[config.mk]
export PLATFORM = asap7
export DESIGN_NAME = rbm_cdk_sequencer_flat
export DESIGN_NICKNAME = d
export VERILOG_FILES = /design/src/rtl/rbm_cdk_if.sv /design/src/rtl/rbm_cdk_sequencer.sv /design/src/flat_wrapper.sv
export SDC_FILE = /design/constraint.sdc
export NUM_CORES = 1
export LEC_CHECK = 0
export ABC_AREA = 0
export BUFFER_PORTS_ARGS = -buffer_cell BUFx4_ASAP7_75t_R
export CAP_MARGIN = 40
export CORE_MARGIN = 1
export CORE_UTILIZATION = 51
export CORNER = BC
export DETAILED_ROUTE_END_ITERATION = 8
export PLACE_DENSITY = 0.87
export SETUP_SLACK_MARGIN = 30.0
export SLEW_MARGIN = 20
export SYNTH_ARGS = -nofsm -noshare
export SYNTH_HDL_FRONTEND = slang
export SYNTH_SLANG_ARGS = --single-unit
[constraint.sdc]
# times in ps, capacitances in fF
create_clock -name clk -period 190 [get_ports clk]
set_clock_uncertainty 20 [all_clocks]
set_input_delay 38 -clock clk [delete_from_list [all_inputs] [get_ports clk]]
set_output_delay 38 -clock clk [all_outputs]
set_load 0.5 [all_outputs]
[src/rtl/rbm_cdk_if.sv]
// Engine/host handshake bundle for the RBM CD-k phase sequencer.
// The sequencer drives starts, done levels and the current neuron vectors.
interface rbm_cdk_if #(
    parameter int NUM_VN = 3,
    parameter int NUM_HN = 3
);
    logic              start_vh;
    logic              start_hv;
    logic              done_vh;
    logic              done_hv;
    logic [NUM_VN-1:0] cur_v;
    logic [NUM_HN-1:0] cur_h;
    logic              eng_done_vh;
    logic              eng_done_hv;
    logic              receivevh;
    logic              receivehv;
    logic [NUM_HN-1:0] new_states_h;
    logic [NUM_HN-1:0] new_states_h_en;
    logic [NUM_VN-1:0] new_states_v;
    logic [NUM_VN-1:0] new_states_v_en;

    modport master (
        output start_vh, start_hv, done_vh, done_hv, cur_v, cur_h,
        input  eng_done_vh, eng_done_hv, receivevh, receivehv,
        input  new_states_h, new_states_h_en, new_states_v, new_states_v_en
    );

    modport slave (
        input  start_vh, start_hv, done_vh, done_hv, cur_v, cur_h,
        output eng_done_vh, eng_done_hv, receivevh, receivehv,
        output new_states_h, new_states_h_en, new_states_v, new_states_v_en
    );
endinterface

[src/rtl/rbm_cdk_sequencer.sv]
// CD-k phase sequencer for one RBM core: drives V->H / H->V engine phases,
// host done/receive handshakes, fragment merging and the weight-update strobe.
//
// state   | meaning
// IDLE    | waiting for begin_operation
// VH_RUN  | engine computing V->H sums
// VH_WAIT | done_vh raised, waiting for receivevh
// H_COLL  | merging sampled hidden fragments
// HV_RUN  | engine computing H->V sums
// HV_WAIT | done_hv raised, waiting for receivehv
// V_COLL  | merging sampled visible fragments
// UPDATE  | update_en strobe, debug_* valid
// FINISH  | op_done strobe, busy released
module rbm_cdk_sequencer #(
    parameter int NUM_VN   = 3,
    parameter int NUM_HN   = 3,
    parameter int CD_K_MAX = 4,
    parameter int K_W      = $clog2(CD_K_MAX + 1)
) (
    input  logic              clk,
    input  logic              rst,
    input  logic              en,
    input  logic [K_W-1:0]    cfg_k,
    input  logic              begin_operation,
    input  logic [NUM_VN-1:0] init_v,
    rbm_cdk_if.master         bus,
    output logic [NUM_VN-1:0] debug_v0,
    output logic [NUM_HN-1:0] debug_h0,
    output logic [NUM_VN-1:0] debug_vk,
    output logic [NUM_HN-1:0] debug_hk,
    output logic [K_W-1:0]    step_cnt,
    output logic              busy,
    output logic              update_en,
    output logic              op_done
);
    typedef enum logic [3:0] {
        IDLE, VH_RUN, VH_WAIT, H_COLL, HV_RUN, HV_WAIT, V_COLL, UPDATE, FINISH
    } state_t;

    localparam logic [K_W-1:0] K_MAX = K_W'(CD_K_MAX);

    state_t            state;
    logic [K_W-1:0]    k_lat;
    logic [K_W-1:0]    k_eff;
    logic [NUM_VN-1:0] cur_v;
    logic [NUM_HN-1:0] cur_h;
    logic [NUM_VN-1:0] mask_v;
    logic [NUM_HN-1:0] mask_h;
    logic [NUM_VN-1:0] v_next;
    logic [NUM_HN-1:0] h_next;
    logic              start_vh_r, start_hv_r, done_vh_r, done_hv_r;
    logic              update_en_r, op_done_r;

    assign k_eff  = (cfg_k == '0) ? K_W'(1) : ((cfg_k > K_MAX) ? K_MAX : cfg_k);
    assign h_next = (cur_h & ~bus.new_states_h_en) | (bus.new_states_h & bus.new_states_h_en);
    assign v_next = (cur_v & ~bus.new_states_v_en) | (bus.new_states_v & bus.new_states_v_en);

    // Pulses are masked while frozen so a stalled strobe never lingers.
    assign bus.start_vh = start_vh_r & en;
    assign bus.start_hv = start_hv_r & en;
    assign bus.done_vh  = done_vh_r;
    assign bus.done_hv  = done_hv_r;
    assign bus.cur_v    = cur_v;
    assign bus.cur_h    = cur_h;
    assign update_en    = update_en_r & en;
    assign op_done      = op_done_r & en;

    always_ff @(posedge clk) begin
        if (rst) begin
            state       <= IDLE;
            k_lat       <= '0;
            step_cnt    <= '0;
            cur_v       <= '0;
            cur_h       <= '0;
            mask_v      <= '0;
            mask_h      <= '0;
            debug_v0    <= '0;
            debug_h0    <= '0;
            debug_vk    <= '0;
            debug_hk    <= '0;
            busy        <= 1'b0;
            start_vh_r  <= 1'b0;
            start_hv_r  <= 1'b0;
            done_vh_r   <= 1'b0;
            done_hv_r   <= 1'b0;
            update_en_r <= 1'b0;
            op_done_r   <= 1'b0;
        end else if (!en) begin
            start_vh_r  <= 1'b0;
            start_hv_r  <= 1'b0;
            update_en_r <= 1'b0;
            op_done_r   <= 1'b0;
        end else begin
            start_vh_r  <= 1'b0;
            start_hv_r  <= 1'b0;
            update_en_r <= 1'b0;
            op_done_r   <= 1'b0;
            case (state)
                IDLE: if (begin_operation) begin
                    cur_v      <= init_v;
                    debug_v0   <= init_v;
                    cur_h      <= '0;
                    debug_h0   <= '0;
                    debug_vk   <= '0;
                    debug_hk   <= '0;
                    k_lat      <= k_eff;
                    step_cnt   <= '0;
                    busy       <= 1'b1;
                    start_vh_r <= 1'b1;
                    state      <= VH_RUN;
                end
                VH_RUN: if (bus.eng_done_vh) begin
                    done_vh_r <= 1'b1;
                    state     <= VH_WAIT;
                end
                VH_WAIT: if (bus.receivevh) begin
                    done_vh_r <= 1'b0;
                    mask_h    <= '0;
                    state     <= H_COLL;
                end
                H_COLL: begin
                    cur_h  <= h_next;
                    mask_h <= mask_h | bus.new_states_h_en;
                    if (&(mask_h | bus.new_states_h_en)) begin
                        if (step_cnt == '0) begin
                            debug_h0   <= h_next;
                            step_cnt   <= K_W'(1);
                            start_hv_r <= 1'b1;
                            state      <= HV_RUN;
                        end else begin
                            debug_hk <= h_next;
                            if (step_cnt < k_lat) begin
                                step_cnt   <= step_cnt + K_W'(1);
                                start_hv_r <= 1'b1;
                                state      <= HV_RUN;
                            end else begin
                                update_en_r <= 1'b1;
                                state       <= UPDATE;
                            end
                        end
                    end
                end
                HV_RUN: if (bus.eng_done_hv) begin
                    done_hv_r <= 1'b1;
                    state     <= HV_WAIT;
                end
                HV_WAIT: if (bus.receivehv) begin
                    done_hv_r <= 1'b0;
                    mask_v    <= '0;
                    state     <= V_COLL;
                end
                V_COLL: begin
                    cur_v  <= v_next;
                    mask_v <= mask_v | bus.new_states_v_en;
                    if (&(mask_v | bus.new_states_v_en)) begin
                        debug_vk   <= v_next;
                        start_vh_r <= 1'b1;
                        state      <= VH_RUN;
                    end
                end
                UPDATE: begin
                    op_done_r <= 1'b1;
                    busy      <= 1'b0;
                    state     <= FINISH;
                end
                FINISH:  state <= IDLE;
                default: state <= IDLE;
            endcase
        end
    end
endmodule

[src/flat_wrapper.sv]
// flat-port wrapper written by rule: the top's interface ports become plain ports
module rbm_cdk_sequencer_flat 
#(
    parameter int NUM_VN   = 3,
    parameter int NUM_HN   = 3,
    parameter int CD_K_MAX = 4,
    parameter int K_W      = $clog2(CD_K_MAX + 1)
)
  (clk, rst, en, cfg_k, begin_operation, init_v, debug_v0, debug_h0, debug_vk, debug_hk, step_cnt, busy, update_en, op_done, bus_start_vh, bus_start_hv, bus_done_vh, bus_done_hv, bus_cur_v, bus_cur_h, bus_eng_done_vh, bus_eng_done_hv, bus_receivevh, bus_receivehv, bus_new_states_h, bus_new_states_h_en, bus_new_states_v, bus_new_states_v_en);
  rbm_cdk_if #(.NUM_VN(NUM_VN), .NUM_HN(NUM_HN)) bus_i ();
  input  logic clk;
  input  logic rst;
  input  logic en;
  input  logic [K_W-1:0] cfg_k;
  input  logic begin_operation;
  input  logic [NUM_VN-1:0] init_v;
  output logic [NUM_VN-1:0] debug_v0;
  output logic [NUM_HN-1:0] debug_h0;
  output logic [NUM_VN-1:0] debug_vk;
  output logic [NUM_HN-1:0] debug_hk;
  output logic [K_W-1:0] step_cnt;
  output logic busy;
  output logic update_en;
  output logic op_done;
  output wire logic [$bits(bus_i.start_vh)-1:0] bus_start_vh;
  output wire logic [$bits(bus_i.start_hv)-1:0] bus_start_hv;
  output wire logic [$bits(bus_i.done_vh)-1:0] bus_done_vh;
  output wire logic [$bits(bus_i.done_hv)-1:0] bus_done_hv;
  output wire logic [$bits(bus_i.cur_v)-1:0] bus_cur_v;
  output wire logic [$bits(bus_i.cur_h)-1:0] bus_cur_h;
  input wire logic [$bits(bus_i.eng_done_vh)-1:0] bus_eng_done_vh;
  input wire logic [$bits(bus_i.eng_done_hv)-1:0] bus_eng_done_hv;
  input wire logic [$bits(bus_i.receivevh)-1:0] bus_receivevh;
  input wire logic [$bits(bus_i.receivehv)-1:0] bus_receivehv;
  input wire logic [$bits(bus_i.new_states_h)-1:0] bus_new_states_h;
  input wire logic [$bits(bus_i.new_states_h_en)-1:0] bus_new_states_h_en;
  input wire logic [$bits(bus_i.new_states_v)-1:0] bus_new_states_v;
  input wire logic [$bits(bus_i.new_states_v_en)-1:0] bus_new_states_v_en;
  assign bus_start_vh = bus_i.start_vh;
  assign bus_start_hv = bus_i.start_hv;
  assign bus_done_vh = bus_i.done_vh;
  assign bus_done_hv = bus_i.done_hv;
  assign bus_cur_v = bus_i.cur_v;
  assign bus_cur_h = bus_i.cur_h;
  assign bus_i.eng_done_vh = bus_eng_done_vh;
  assign bus_i.eng_done_hv = bus_eng_done_hv;
  assign bus_i.receivevh = bus_receivevh;
  assign bus_i.receivehv = bus_receivehv;
  assign bus_i.new_states_h = bus_new_states_h;
  assign bus_i.new_states_h_en = bus_new_states_h_en;
  assign bus_i.new_states_v = bus_new_states_v;
  assign bus_i.new_states_v_en = bus_new_states_v_en;
  rbm_cdk_sequencer #(.NUM_VN(NUM_VN), .NUM_HN(NUM_HN), .CD_K_MAX(CD_K_MAX), .K_W(K_W)) u_core (.clk(clk), .rst(rst), .en(en), .cfg_k(cfg_k), .begin_operation(begin_operation), .init_v(init_v), .bus(bus_i), .debug_v0(debug_v0), .debug_h0(debug_h0), .debug_vk(debug_vk), .debug_hk(debug_hk), .step_cnt(step_cnt), .busy(busy), .update_en(update_en), .op_done(op_done));
endmodule
==> results by stage, run 1 <==
Logic synthesis:
- After synthesis the cells add up to ~35 µm².
- Of the total synthesized cell area, the portion taken by XOR and XNOR cells is 0.00456.
- By area the synthesized netlist is led by DFFHQNx1, AO21x1, INVx1.
- The portion of synthesized cell area occupied by the leading cell type is 0.340.
- The yosys synthesis warning count is 1.
- The complex-gate fraction of the synthesized area is 0.259.
- The number of different library cells used by synthesis comes to 39.
- The combinational family with the most area after synthesis is simple AND/OR/NAND/NOR gates.
- After synthesis, the share of flip-flops with an asynchronous set or reset is 0.
- The cell taking the most area after synthesis is DFFHQNx1.
- The simple-gate share of the synthesized area is 0.286.
- The post-synthesis cell count is a little under 300.
- The synthesized-area fraction occupied by adder cells is 0.
- In this run, synthesis produced a sequential element count of 41.
- The most instantiated flip-flop cell in the synthesis netlist is DFFHQNx1.
- A synthesized cell averages between 0.1 and 0.15 µm².
- The post-synthesis net count is approximately 320.
- The sequential area share after synthesis is 0.340.

Floorplanning:
- The initialized floorplan defines 30 standard-cell rows.
- The y dimension of the die is 10.3 µm.
- The area of the core is roughly 67 µm².
- Pin placement for this block handled between 50 and 60 I/O pins.
- The die covers roughly 110 µm².
- Measured along the x axis, the die boundary spans about 10 µm.
- The initial cell density of the core is 0.525.

Critical path:
- STA classifies the critical path endpoint as a flop.
- The worst path required time is roughly 210 ps.
- The startpoint of the worst-slack reg-to-reg timing path is u_core.state[1].
- Data on the critical path arrives at its endpoint at between 200 and 250 ps.
- The worst setup path is launched from a flop.
- The critical path is of the flop to flop type.
- The launching element of the worst setup path is u_core.state[1].
- The largest driver fanout on the critical path is 5.

Power and ir drop:
- The power per unit of standard cell area is ~16000 mW/mm².
- Of the total power, registers draw 0.428.
- The internal power of the cells totals between 0.0005 and 0.0006 W.
- The overall power is between 0.0008 and 0.0009 W.
- Of the total power, the share spent switching nets is 0.295.
- The largest vdd supply drop is 3870 µV.
- Of the total power, combinational logic draws 0.382.
- The leakage power of the design is between 40 and 50 nW.
- The net load switching power is approximately 0.00025 W.
- The share of total power dissipated in the clock network is 0.190.

Route:
- In the routed design, unresolved DRC markers number 0.
- The number of vias in the routed layout is roughly 3300.
- In this run, the number of DRC markers left after iteration 0 of detailed routing was between 50 and 60.
- The final layout contains routed wiring with a total length of between 900 and 1000 µm.
- The via density per instance is 6.70.
- After detailed routing, the average wire length per cell comes to a little under 2 µm.
- The total iterations of the first detailed-routing run is 3.
- The count of nets left with antenna violations once routing finished came out at 0.

STA:
- At the pin with the least slew margin, the transition time is roughly 60 ps.
- Setup repair after global routing could not meet its margin everywhere.
- Headroom to the max-slew limit came out at 0.812.
- The number of hold violations in the final report is 0.
- The period utilization is 1.09.
- The maximum clock frequency is between 4000 and 5000 MHz.
- The setup TNS after final layout is -365 ps.
- The post-layout minimum cycle time is roughly 210 ps.
- The slack of the critical path is -17.4 ps.
- Setup violations remaining at the end of the flow were counted as 33.
- The final count of pins violating max slew was 0.

Clocking:
- The level count of the clock H-tree is 2.
- The clock reaches the later pin of the worst-skew pair after 40 ps.
- The maximum buffer depth of the clock tree is 2.
- The number of sinks handled by clock tree synthesis is between 40 and 50.
- TritonCTS built the clock tree.
- After clock tree synthesis, the clock-pin slew on the worst setup and hold paths is 28 ps.
- Buffers inserted during clock tree synthesis total 5.
- The cell sitting at the root of the clock tree is a BUFx2.

Layout:
- Once layout is complete, the cells apart from fillers number 495.
- Registers take 12.0 µm².
- The core utilization of the finished layout is 0.789.
- The synthesis-to-layout area growth is 50.2%.
- The repair_antennas step left the layout with diodes totalling 0.
- The net count of the finished layout is 461.
- The proportion of layout cells with a drive suffix above 1 is 0.584.
- The total non-filler cell area in the finished layout is between 50 and 60 µm².
- In the final layout, the multi-input gates occupy ~20 µm².
- The library cells used most frequently in the layout, excluding fill and tap cells, are BUFx3, INVx1, DFFHQNx1.
- The commonest non-fill, non-tap cell in the layout is BUFx3.
- The number of filler instances in the final layout is between 200 and 250.

GRT:
- The number of global-route vias before repair came to approximately 3100.
- The M2 global-route usage is 0.212.
- In the global route stage, M3 resource usage came out at 0.210.
- The global routing usage on M4 is 0.0277.
- The wire length of the first global-routing pass is roughly 1400 µm.
- The pin count of the biggest net entering global routing is 18.
- The aggregate global-route resource usage is 0.0999.
- The busiest metal layer after global routing is M2.
- The total grt overflow is 0.

Place:
- Summed over all nets, the half-perimeter wirelength after detailed placement is ~610 µm.
- The global placer's final weighted congestion is 0.546.
- The placement-stage cell area is 45.8 µm².
- The total instance count after detailed placement is approximately 440.
- The count of buffers inserted at the top-level ports is 53.

Hold path:
- The launch point of the worst hold path is init_v[1].
- The path class of the lowest-slack min-delay path is primary input to flop.

Run:
- The max-capacitance violation count is 0.

Status:
- The final reports fail on negative setup slack.
- The run finished, with violations left.
[cell type report]
class | instances | share of cell area
Inverter | 54 | 0.0480
Multi-Input combinational cell | 185 | 0.386
Clock buffer | 7 | 0.0105
Sequential cell | 41 | 0.227
Timing Repair Buffer | 148 | 0.295
Tap cell | 60 | 0.0331
[routing by layer]
metal,vias to the layer above,wire length [µm]
M7,-,0
M6,0,0
M5,0,33
M4,41,94
M3,241,503
M2,1771,335
M1,1263,-
[metrics by stage]
step / worst slack (ps) / hold slack (ps)
3_5_place_dp: -19.0 / 16.3
6_report: -17.4 / 1.45
5_1_grt: -20.4 / -0.339
4_1_cts: -11.2 / 2.44
2_1_floorplan: -10.2 / 15.2
3_3_place_gp: -16.3 / 16.2
[power by group through the flow]
stage / Sequential (W) / Combinational [W] / Clock, W
2_1_floorplan: 0.000372 / 0.000175 / 0
3_3_place_gp: 0.000374 / 0.000255 / 0
3_5_place_dp: 0.000375 / 0.000257 / 0
4_1_cts: 0.000362 / 0.000291 / 0.000158
5_1_grt: 0.000362 / 0.000332 / 0.000168
6_report: 0.000362 / 0.000323 / 0.000161
[synthesized netlist by cell type (4+ instances only)]
library cell	n
NAND2x1	20
INVx1	51
BUFx6f	4
AND2x2	17
OA211x2	16
AND4x1	4
AO21x1	28
OA21x2	20
DFFHQNx1	41
AOI21x1	9
AND3x1	10
BUFx2	5
NOR2x1	16
AO32x1	4
OR3x1	4
OR2x2	4
[path summary, 6_finish.rpt]
path / cells past startpoint / slack [ps] / end
worst max-delay path: 7 / -17 / u_core.debug_hk[1]
worst min-delay path: 2 / 1 / u_core.debug_v0[1]
worst max register to register: 7 / -17 / u_core.debug_hk[1]
worst min register to register: 2 / 27 / u_core.bus.done_vh
[sequential cells by signal (all words and copies together) (netlist names)]
register and flops:
u_core.state 4, u_core.bus.cur_h 3, u_core.bus.cur_v 3, u_core.debug_h0 3
u_core.debug_hk 3, u_core.debug_v0 3, u_core.debug_vk 3, u_core.k_lat 3
u_core.mask_h 3, u_core.mask_v 3, u_core.step_cnt 3, u_core.bus.done_hv 1
u_core.bus.done_vh 1, u_core.busy 1, u_core.op_done_r 1, u_core.start_hv_r 1
u_core.start_vh_r 1, u_core.update_en_r 1
[worst max-delay path, stage by stage, from the launching register on]
cell and delay, ps:
DFFHQNx2 58, NOR2x1 18, BUFx3 19, AND2x4 19
BUFx3 15, OAI21x1 13, AO21x1 19, OA211x2 26
[cell families (layout without fill, tap and decap cells)]
family          count (synthesis)  in the layout
compound gates                 86             86
flops                          41             41
simple gates                   97             98
xor+xnor                        1              1
buf+inv                        67            209
[what timing repair did]
action	in CTS	in global routing
resized for setup	73	14
endpoints found under the setup margin	68	69
gates cloned	1	0
setup buffers	25	14
pin swaps	32	12
hold buffers	5	0
hold endpoints to repair	4	0
(Power assumes the default switching activity.)
==> inputs of run 2 (changes only) <==
--- a/config.mk
+++ b/config.mk
@@ -5,14 +5,14 @@
 export SDC_FILE = /design/constraint.sdc
 export NUM_CORES = 1
 export LEC_CHECK = 0
-export ABC_AREA = 0
+export ABC_AREA = 1
 export BUFFER_PORTS_ARGS = -buffer_cell BUFx4_ASAP7_75t_R
 export CAP_MARGIN = 40
 export CORE_MARGIN = 1
 export CORE_UTILIZATION = 51
 export CORNER = BC
 export DETAILED_ROUTE_END_ITERATION = 8
-export PLACE_DENSITY = 0.87
+export PLACE_DENSITY = 0.86
 export SETUP_SLACK_MARGIN = 30.0
 export SLEW_MARGIN = 20
 export SYNTH_ARGS = -nofsm -noshare
==> run 2 against run 1 <==
Highest routed layer unchanged. The flow still finishes with violations (negative setup slack). Total power shrank 12%. Fmax is essentially flat. Core utilization shrank 0.22 points. Largest power group unchanged. Synthesized cell count grew 5.1%. Hold slack gained 3.7 ps. Cell count grew 2.2%. Die area grew 2.4%. Worst setup slack is essentially flat. Sequential cell count is the same.
==> results by stage, run 2 <==
Status:
- The run finished, with violations left.
- The checks that failed: negative setup slack.

Clocking:
- The cell at the root of the clock tree is BUFx2.
- The level count of the clock H-tree is 2.
- The clock-pin transition on the worst setup and hold timing paths is 29 ps.
- The tree built by TritonCTS fans out to slightly above 40 sinks.
- TritonCTS built the clock tree.
- Counting along the longest clock path gives a buffer depth of 2.
- The clock latency reported for the late side of the worst-skew pair is between 40 and 50 ps.
- The number of buffers inserted during clock tree synthesis is 5.

Layout:
- The proportion of layout cells with a drive suffix above 1 is 0.509.
- The number of filler instances in the final layout is around 320.
- The final instance count without filler cells is 506.
- The total non-filler cell area in the finished layout is ~53 µm².
- The area growth from synthesis to layout is 47.2%.
- The register with the most flip-flops in the layout has 4 of them.
- The library cells used most frequently in the layout, excluding fill and tap cells, are BUFx3, INVx1, DFFHQNx1.
- The number of nets in the layout is roughly 470.
- The register bank with the most flops is u_core.state.
- The area occupied by registers is 12.0 µm².
- The total inserted antenna cells is 0.
- Once layout is complete, the utilization of the core stands at 0.787.
- The commonest non-fill, non-tap cell in the layout is BUFx3.
- The footprint of the multi-input gates is around 22 µm².

STA:
- Summed over all failing endpoints, the final setup total negative slack is -366 ps.
- Counting I/O delays and the setup requirement, the final critical path takes 207 ps.
- The maximum clock frequency is about 4800 MHz.
- Setup repair after global routing could not meet its margin everywhere.
- Headroom to the max-slew limit came out at 0.849.
- The period utilization is 1.09.
- The slack of the critical path is -17.4 ps.
- The slew at the pin with the worst max-slew slack is 48.4 ps.
- The number of hold violations in the final report was 0.
- Setup violations remaining at the end of the flow were counted as 32.
- The final count of pins violating max slew is 0.

GRT:
- For this run, global-route usage on M4 was measured as 0.0347.
- The aggregate global-route resource usage is 0.0894.
- The total grt overflow is 0.
- The pin count of the biggest net entering global routing is 14.
- The first global-routing pass estimated approximately 1300 µm of wire.
- The M2 global-route usage is 0.176.
- The busiest metal layer after global routing is M3.
- In the global route stage, M3 resource usage came out at 0.199.
- The number of global-route vias before repair is slightly below 3000.

Power and ir drop:
- The combinational share of power is 0.297.
- The design draws about 0.00074 W.
- The switching part of the total is 0.311.
- IR analysis of the VDD net gives a maximum drop of between 4000 and 5000 µV.
- For this design the static power due to leakage is slightly above 40 nW.
- The net load switching power is about 0.00023 W.
- Internal power comes to a little over 0.0005 W.
- The proportion of power drawn by the clock network is 0.231.
- The share of total power dissipated in sequential elements is 0.473.
- The power per unit of standard cell area is roughly 14000 mW/mm².

Critical path:
- The critical path class is flop to flop.
- The element type at the critical path start is a flop.
- In this run the worst path has a maximum fanout of 6.
- The startpoint of the worst-slack reg-to-reg timing path is u_core.state[0].
- Walking the worst path, the cells encountered are INVx4 > NAND2x2 > NOR2x2 > BUFx3 > OAI21x1 > NAND2x2 > AND2x2 > NOR2x2.
- The endpoint identified for the worst register-to-register timing path is u_core.debug_h0[1].
- The largest individual stage delay along the critical path comes from the cell DFFHQNx2.
- In this design, the stage delay of the slowest critical-path cell is between 50 and 60 ps.
- The capturing element type of the critical path is a flop.
- The worst-case register-to-register setup slack is -17 ps.
- The worst path required time is slightly above 200 ps.
- The number of cells on the worst reg-to-reg path is 8.
- The critical path data arrival time is around 220 ps.

Floorplanning:
- For this configuration, the core starts out at a cell density of 0.534.
- The die outline width is about 10 µm.
- The die area is between 100 and 150 µm².
- The die is 10.4 µm tall.
- Row generation in the floorplan step produced 30 rows.
- The number of ports placed on the die boundary is 54.
- The area of the core is ~68 µm².

Logic synthesis:
- In this run the cell area of the synthesized design comes to approximately 36 µm².
- For this run, the number of Yosys warnings is 1.
- A synthesized cell averages approximately 0.12 µm².
- Of the post-synthesis cell area, the dominant cell type holds 0.330.
- Ranked by instance count, the synthesized netlist is headed by INVx1, DFFHQNx1, NAND2x1.
- The post-synthesis cell count is a little over 300.
- The post-synthesis net count is between 300 and 400.
- The most instantiated library cell after synthesis is INVx1.
- The most instantiated flip-flop cell in the synthesis netlist is DFFHQNx1.
- The cell taking the most area after synthesis is DFFHQNx1.
- For this run, asynchronously set or reset flops after synthesis account for 0.
- Sorting the synthesized cells by area gives the leading types as DFFHQNx1, NAND2x1, NOR2x1.
- The netlist uses 27 different library cells.
- The synthesized design contains 41 register bits.
- The share of the Yosys chip area taken by registers is 0.330.

Hold path:
- Counting instances, the worst hold path has a depth of 4.
- The path class of the lowest-slack min-delay path is primary input to flop.
- For hold timing, the worst endpoint is u_core.mask_v[0].
- The startpoint identified for the worst hold timing path is bus_new_states_v_en[0].

Place:
- The count of buffers added on input and output ports is 53.
- In this run the cell area measured after placement is about 47 µm².
- The half-perimeter wire length after placement is slightly below 600 µm.
- Counting tap cells, the placed design contains a total of ~460 instances.
- Routability-driven placement finished with a final weighted congestion of 0.547.

Route:
- Summing over every cut layer, the via total after detailed routing is around 3000.
- The via density per instance is slightly below 6.
- The routed design has approximately 800 µm of wire.
- The first TritonRoute pass finished after 3 iterations.
- The detailed router finished its first iteration with 21 violations.
- The remaining antenna violation count after routing is 0.
- The routed length per instance is 1.60 µm.
- The DRC violation count after routing is 0.

Run:
- The max-capacitance violation count is 0.
## run 2: changes by cell type in the layout (fill, tap and decap cells not counted), moves of 13 or more
cell     before  now
OAI21x1       3   21
NAND2x1      13   28
AO21x1       26   12
NOR2x1       16   30
BUFx6f       28   15
OA211x2      16    3
## run 2: power by group through the flow
stage                     clock, W  sequential, W  combinational, W
after CTS                 0.000171       0.000351          0.000212
after detailed placement         0       0.000365          0.000193
after global routing      0.000181       0.000352          0.000229
final                     0.000171       0.000351          0.000221
after global placement           0       0.000365          0.000191
after floorplan                  0       0.000364          0.000122
## run 2: timing repair
action,CTS,global route
hold buffers,3,0
gates resized for setup,43,20
pin swaps,20,17
setup buffers,26,12
endpoints found under the setup margin,67,69
cloned,1,0
hold endpoints to repair,1,0
## run 2: worst max-delay path by stage
stage,from,to
after floorplan,u_core.state[1],u_core.debug_h0[1]
after global placement,u_core.state[0],u_core.step_cnt[2]
after CTS,u_core.state[3],u_core.state[2]
after global routing,u_core.state[0],u_core.debug_h0[2]
after detailed placement,u_core.state[0],u_core.step_cnt[1]
final,u_core.state[0],u_core.debug_h0[1]
## run 2: critical path, delay by kind of cell (launching register included)
kind            cells  cell delay [ps]
flops               1               56
simple gates        5               74
compound gates      1               15
buf+inv             2               29
## run 2: final cells by class
cell class | count | area share
clock buffer | 7 | 0.0104
timing repair buffer | 139 | 0.265
tap | 60 | 0.0328
inverter | 59 | 0.0547
clock inverter | 1 | 0.00137
sequential | 41 | 0.225
multi-input combinational | 199 | 0.411
## run 2: cell families (layout without fill, tap and decap cells)
group	count (synthesis)	in the layout	share of synthesized area
AO/OA/AOI/OAI	77	77	0.238
buffers and inverters	67	206	0.0913
flip-flops	41	41	0.330
AND/OR/NAND/NOR	122	122	0.340
## run 2: stage by stage
| stage | setup slack [ps] | hold slack [ps] |
|---|---|---|
| 3_3_place_gp | -13.3 | 16.0 |
| 4_1_cts | -12.3 | 4.36 |
| 5_1_grt | -22.1 | 4.05 |
| 6_report | -17.4 | 5.15 |
| 3_5_place_dp | -16.3 | 16.3 |
| 2_1_floorplan | -25.7 | 15.1 |
## run 2: layer usage
| layer | share of wire | routed length, µm |
|---|---|---|
| M2 | 0.35 | 286 |
| M3 | 0.53 | 431 |
| M4 | 0.088 | 71 |
| M5 | 0.025 | 20 |
| M6 | 0 | 0 |
| M7 | 0 | 0 |
==> inputs of run 3 (changes only) <==
--- a/config.mk
+++ b/config.mk
@@ -8,7 +8,7 @@
 export ABC_AREA = 1
 export BUFFER_PORTS_ARGS = -buffer_cell BUFx4_ASAP7_75t_R
 export CAP_MARGIN = 40
-export CORE_MARGIN = 1
+export CORE_MARGIN = 2
 export CORE_UTILIZATION = 51
 export CORNER = BC
 export DETAILED_ROUTE_END_ITERATION = 8
==> run 3 against run 2 <==
The run still ends with negative setup slack unresolved. Sequential share of layout area about the same. Clock power about the same. Routed wire length up 7.2%. Hold slack worse by 1.0 ps. Cell area about the same. Global-route usage down 2.0 points. Register-to-register slack about the same. Total power up 0.21%. Combinational power about the same. Sequential power about the same. Highest routed layer unchanged.
==> results by stage, run 3 (synthesized netlist as in run 2, its figures left out) <==
Power and ir drop:
- In this run the static leakage power is 40.1 nW.
- VDD sags by at most slightly below 4000 µV.
- Of the total power, combinational logic draws 0.299.
- The switching part of the total is 0.312.
- The net load switching power is roughly 0.00023 W.
- The share of total power dissipated in sequential elements is 0.472.
- The proportion of power drawn by the clock network is 0.230.
- The internal power of the cells totals 0.000512 W.
- For this design the ratio of total power to cell area is 14000 mW/mm².

Critical path:
- By startpoint and endpoint, the worst setup path is classified as flop to flop.
- STA classifies the critical path startpoint as a flop.
- The critical path data arrival time is between 200 and 250 ps.
- The worst reg-to-reg path cell count is 7.
- The signal on the critical path passes through INVx3 > NAND2x2 > NOR2x2 > OAI21x1 > NAND3x1 > OAI21x1 > AOI21x1.
- The startpoint of the worst-slack reg-to-reg timing path is u_core.state[2].
- The largest stage delay on the critical path is between 50 and 60 ps.
- The worst path required time is 204 ps.
- The launching element of the worst setup path is u_core.state[2].
- For flop-to-flop paths, the worst setup slack is -18 ps.
- The critical path's slowest cell is DFFHQNx2.
- The cell that appears most often on the critical path is OAI21x1.
- Along the worst path, the maximum fanout reaches 6.
- In this run the critical register-to-register path is captured at u_core.state[0].
- STA classifies the critical path endpoint as a flop.

Layout:
- The commonest non-fill, non-tap cell in the layout is BUFx3.
- The proportion of layout cells with a drive suffix above 1 is 0.510.
- The register bank with the most flops is u_core.state.
- Once layout is complete, the utilization of the core stands at 0.786.
- The synthesis-to-layout area growth is 47.1%.
- The total inserted antenna cells is 0.
- The number of nets in the layout is about 470.
- The number of flip-flops in the largest register is 4.
- The number of filler instances in the final layout is between 200 and 300.
- In the layout the commonest cells are BUFx3, INVx1, DFFHQNx1.

STA:
- For this run, the top clock speed supported by timing is roughly 4800 MHz.
- Setup violations remaining at the end of the flow were counted as 30.
- The period utilization is 1.10.
- The number of hold violations in the final report was 0.
- The final count of pins violating max slew is 0.
- The post-layout minimum cycle time is between 200 and 250 ps.
- Setup repair after global routing could not meet its margin everywhere.
- For the pin with the worst max-slew slack, the measured transition is 50.5 ps.
- Hold timing on the final database bottoms out at a slack of ~4 ps.
- Measured against its own limit, the worst slew margin works out to 0.842.
- Across all setup checks in the final design, the least slack found is -18.4 ps.

GRT:
- The aggregate global-route resource usage is 0.0690.
- Entering global routing, the biggest net connects 19 pins.
- After global routing the overflow that remains totals 0.
- The wire length of the first global-routing pass is ~1400 µm.
- The number of global-route vias before repair is 2930.

Floorplanning:
- The die outline width is around 12 µm.
- The die is approximately 12 µm tall.
- The die covers around 150 µm².
- The core region is 67.8 µm².
- For this configuration, the core starts out at a cell density of 0.534.
- During I/O placement, the number of pins put on the boundary was between 50 and 60.
- The number of placement rows is 30.

Clocking:
- The cell at the root of the clock tree is BUFx2.
- The clock latency reported for the late side of the worst-skew pair is approximately 41 ps.
- The level count of the clock H-tree is 2.
- After clock tree synthesis, the clock-pin slew on the worst setup and hold paths is ~30 ps.
- The number of buffers inserted during clock tree synthesis is 5.
- Clock tree synthesis found a total of between 40 and 50 sinks.
- The TritonCTS clock tree is done.
- Counting along the longest clock path gives a buffer depth of 2.

Place:
- Summed over all nets, the half-perimeter wirelength after detailed placement is about 630 µm.
- The global placer's final weighted congestion is between 0.5 and 0.6.
- The count of buffers inserted at the top-level ports is 53.

Route:
- The remaining antenna violation count after routing is 0.
- The detailed router put a total of 311 µm of wire on M2.
- After detailed routing, the average wire length per cell comes to approximately 1.7 µm.
- The routed length on M4 is 90 µm.
- The final layout contains routed wiring with a total length of between 800 and 900 µm.
- The number of vias in the routed layout is 3003.
- Dividing the detail-routed via count by the number of cells gives approximately 6.
- The amount of wire on M3 after detailed routing is 443 µm.
- The number of DRC violations after detailed-routing iteration 0 is 26.
- The DRC violation count after routing is 0.
- The total iterations of the first detailed-routing run is 3.

Hold path:
- Along the worst hold path, the cell count comes to 3.
- The launch point of the worst hold path is rst.
- In this run the worst hold path is classified as primary input to flop.
- The endpoint of the worst hold-timing path is u_core.op_done_r.

Run:
- The max-capacitance violation count is 0.

Status:
- The run finished, with violations left.
- The checks that failed: negative setup slack.
[run 3: cell count changes in the layout (fill, tap and decap cells not counted), sizes merged]
cell / delta
BUF: -3
[run 3: worst max-delay path: cells and delay by family, from the launching register on]
kind / cells / cell delay (ps)
buf+inv: 1 / 13
flops: 1 / 58
simple gates: 3 / 63
compound gates: 3 / 44
[run 3: cell type report]
type | instances | area, µm² | area share
clock buffer | 7 | 0.554 | 0.0104
clock inverter | 1 | 0.0729 | 0.00137
inverter | 59 | 2.86 | 0.0536
multi-input combinational | 199 | 22.2 | 0.416
sequential | 41 | 12.0 | 0.225
tap | 60 | 1.75 | 0.0328
timing repair buffer | 136 | 13.9 | 0.260
[run 3: through the flow]
stage	std cells	setup TNS, ps	area [µm²]	worst slack, ps	total power (W)
final	503	-336	53.3	-18.4	0.000745
after global routing	503	-447	53.3	-21.3	0.000764
after CTS	491	-180	51.5	-10.9	0.000733
after detailed placement	455	-285	47.3	-16.1	0.000560
after global placement	455	-254	47.3	-13.1	0.000558
after floorplan	307	-267	36.8	-25.7	0.000486
[run 3: layer usage]
metal | GRT usage | up-vias | share of wire
M1 | - | 1237 | -
M2 | 0.138 | 1577 | 0.36
M3 | 0.148 | 162 | 0.51
M4 | 0.0283 | 27 | 0.10
M5 | 0.0180 | 0 | 0.025
M6 | 0 | 0 | 0
M7 | 0 | - | 0
[run 3: worst max path at each step]
stage	end	slack, ps	depth (start not counted)
after floorplan	u_core.debug_h0[1]	-26	7
after global placement	u_core.state[0]	-13	8
after detailed placement	u_core.debug_h0[0]	-16	10
after CTS	u_core.step_cnt[0]	-11	7
after global routing	u_core.state[0]	-21	8
final	u_core.state[0]	-18	7
[run 3: repair_timing]
item / in CTS / in global routing
setup buffers: 26 / 12
pin swaps: 31 / 19
hold buffers: 1 / 0
endpoints found under the setup margin: 67 / 68
cloned: 1 / 0
endpoints found under the hold margin: 1 / 0
gates resized for setup: 45 / 17
[run 3: power by group through the flow]
stage	sequential, W	clock [W]	combinational, W
2_1_floorplan	0.000364	0	0.000122
3_3_place_gp	0.000364	0	0.000194
3_5_place_dp	0.000364	0	0.000196
4_1_cts	0.000351	0.000171	0.000211
5_1_grt	0.000352	0.000181	0.000231
6_report	0.000351	0.000171	0.000222
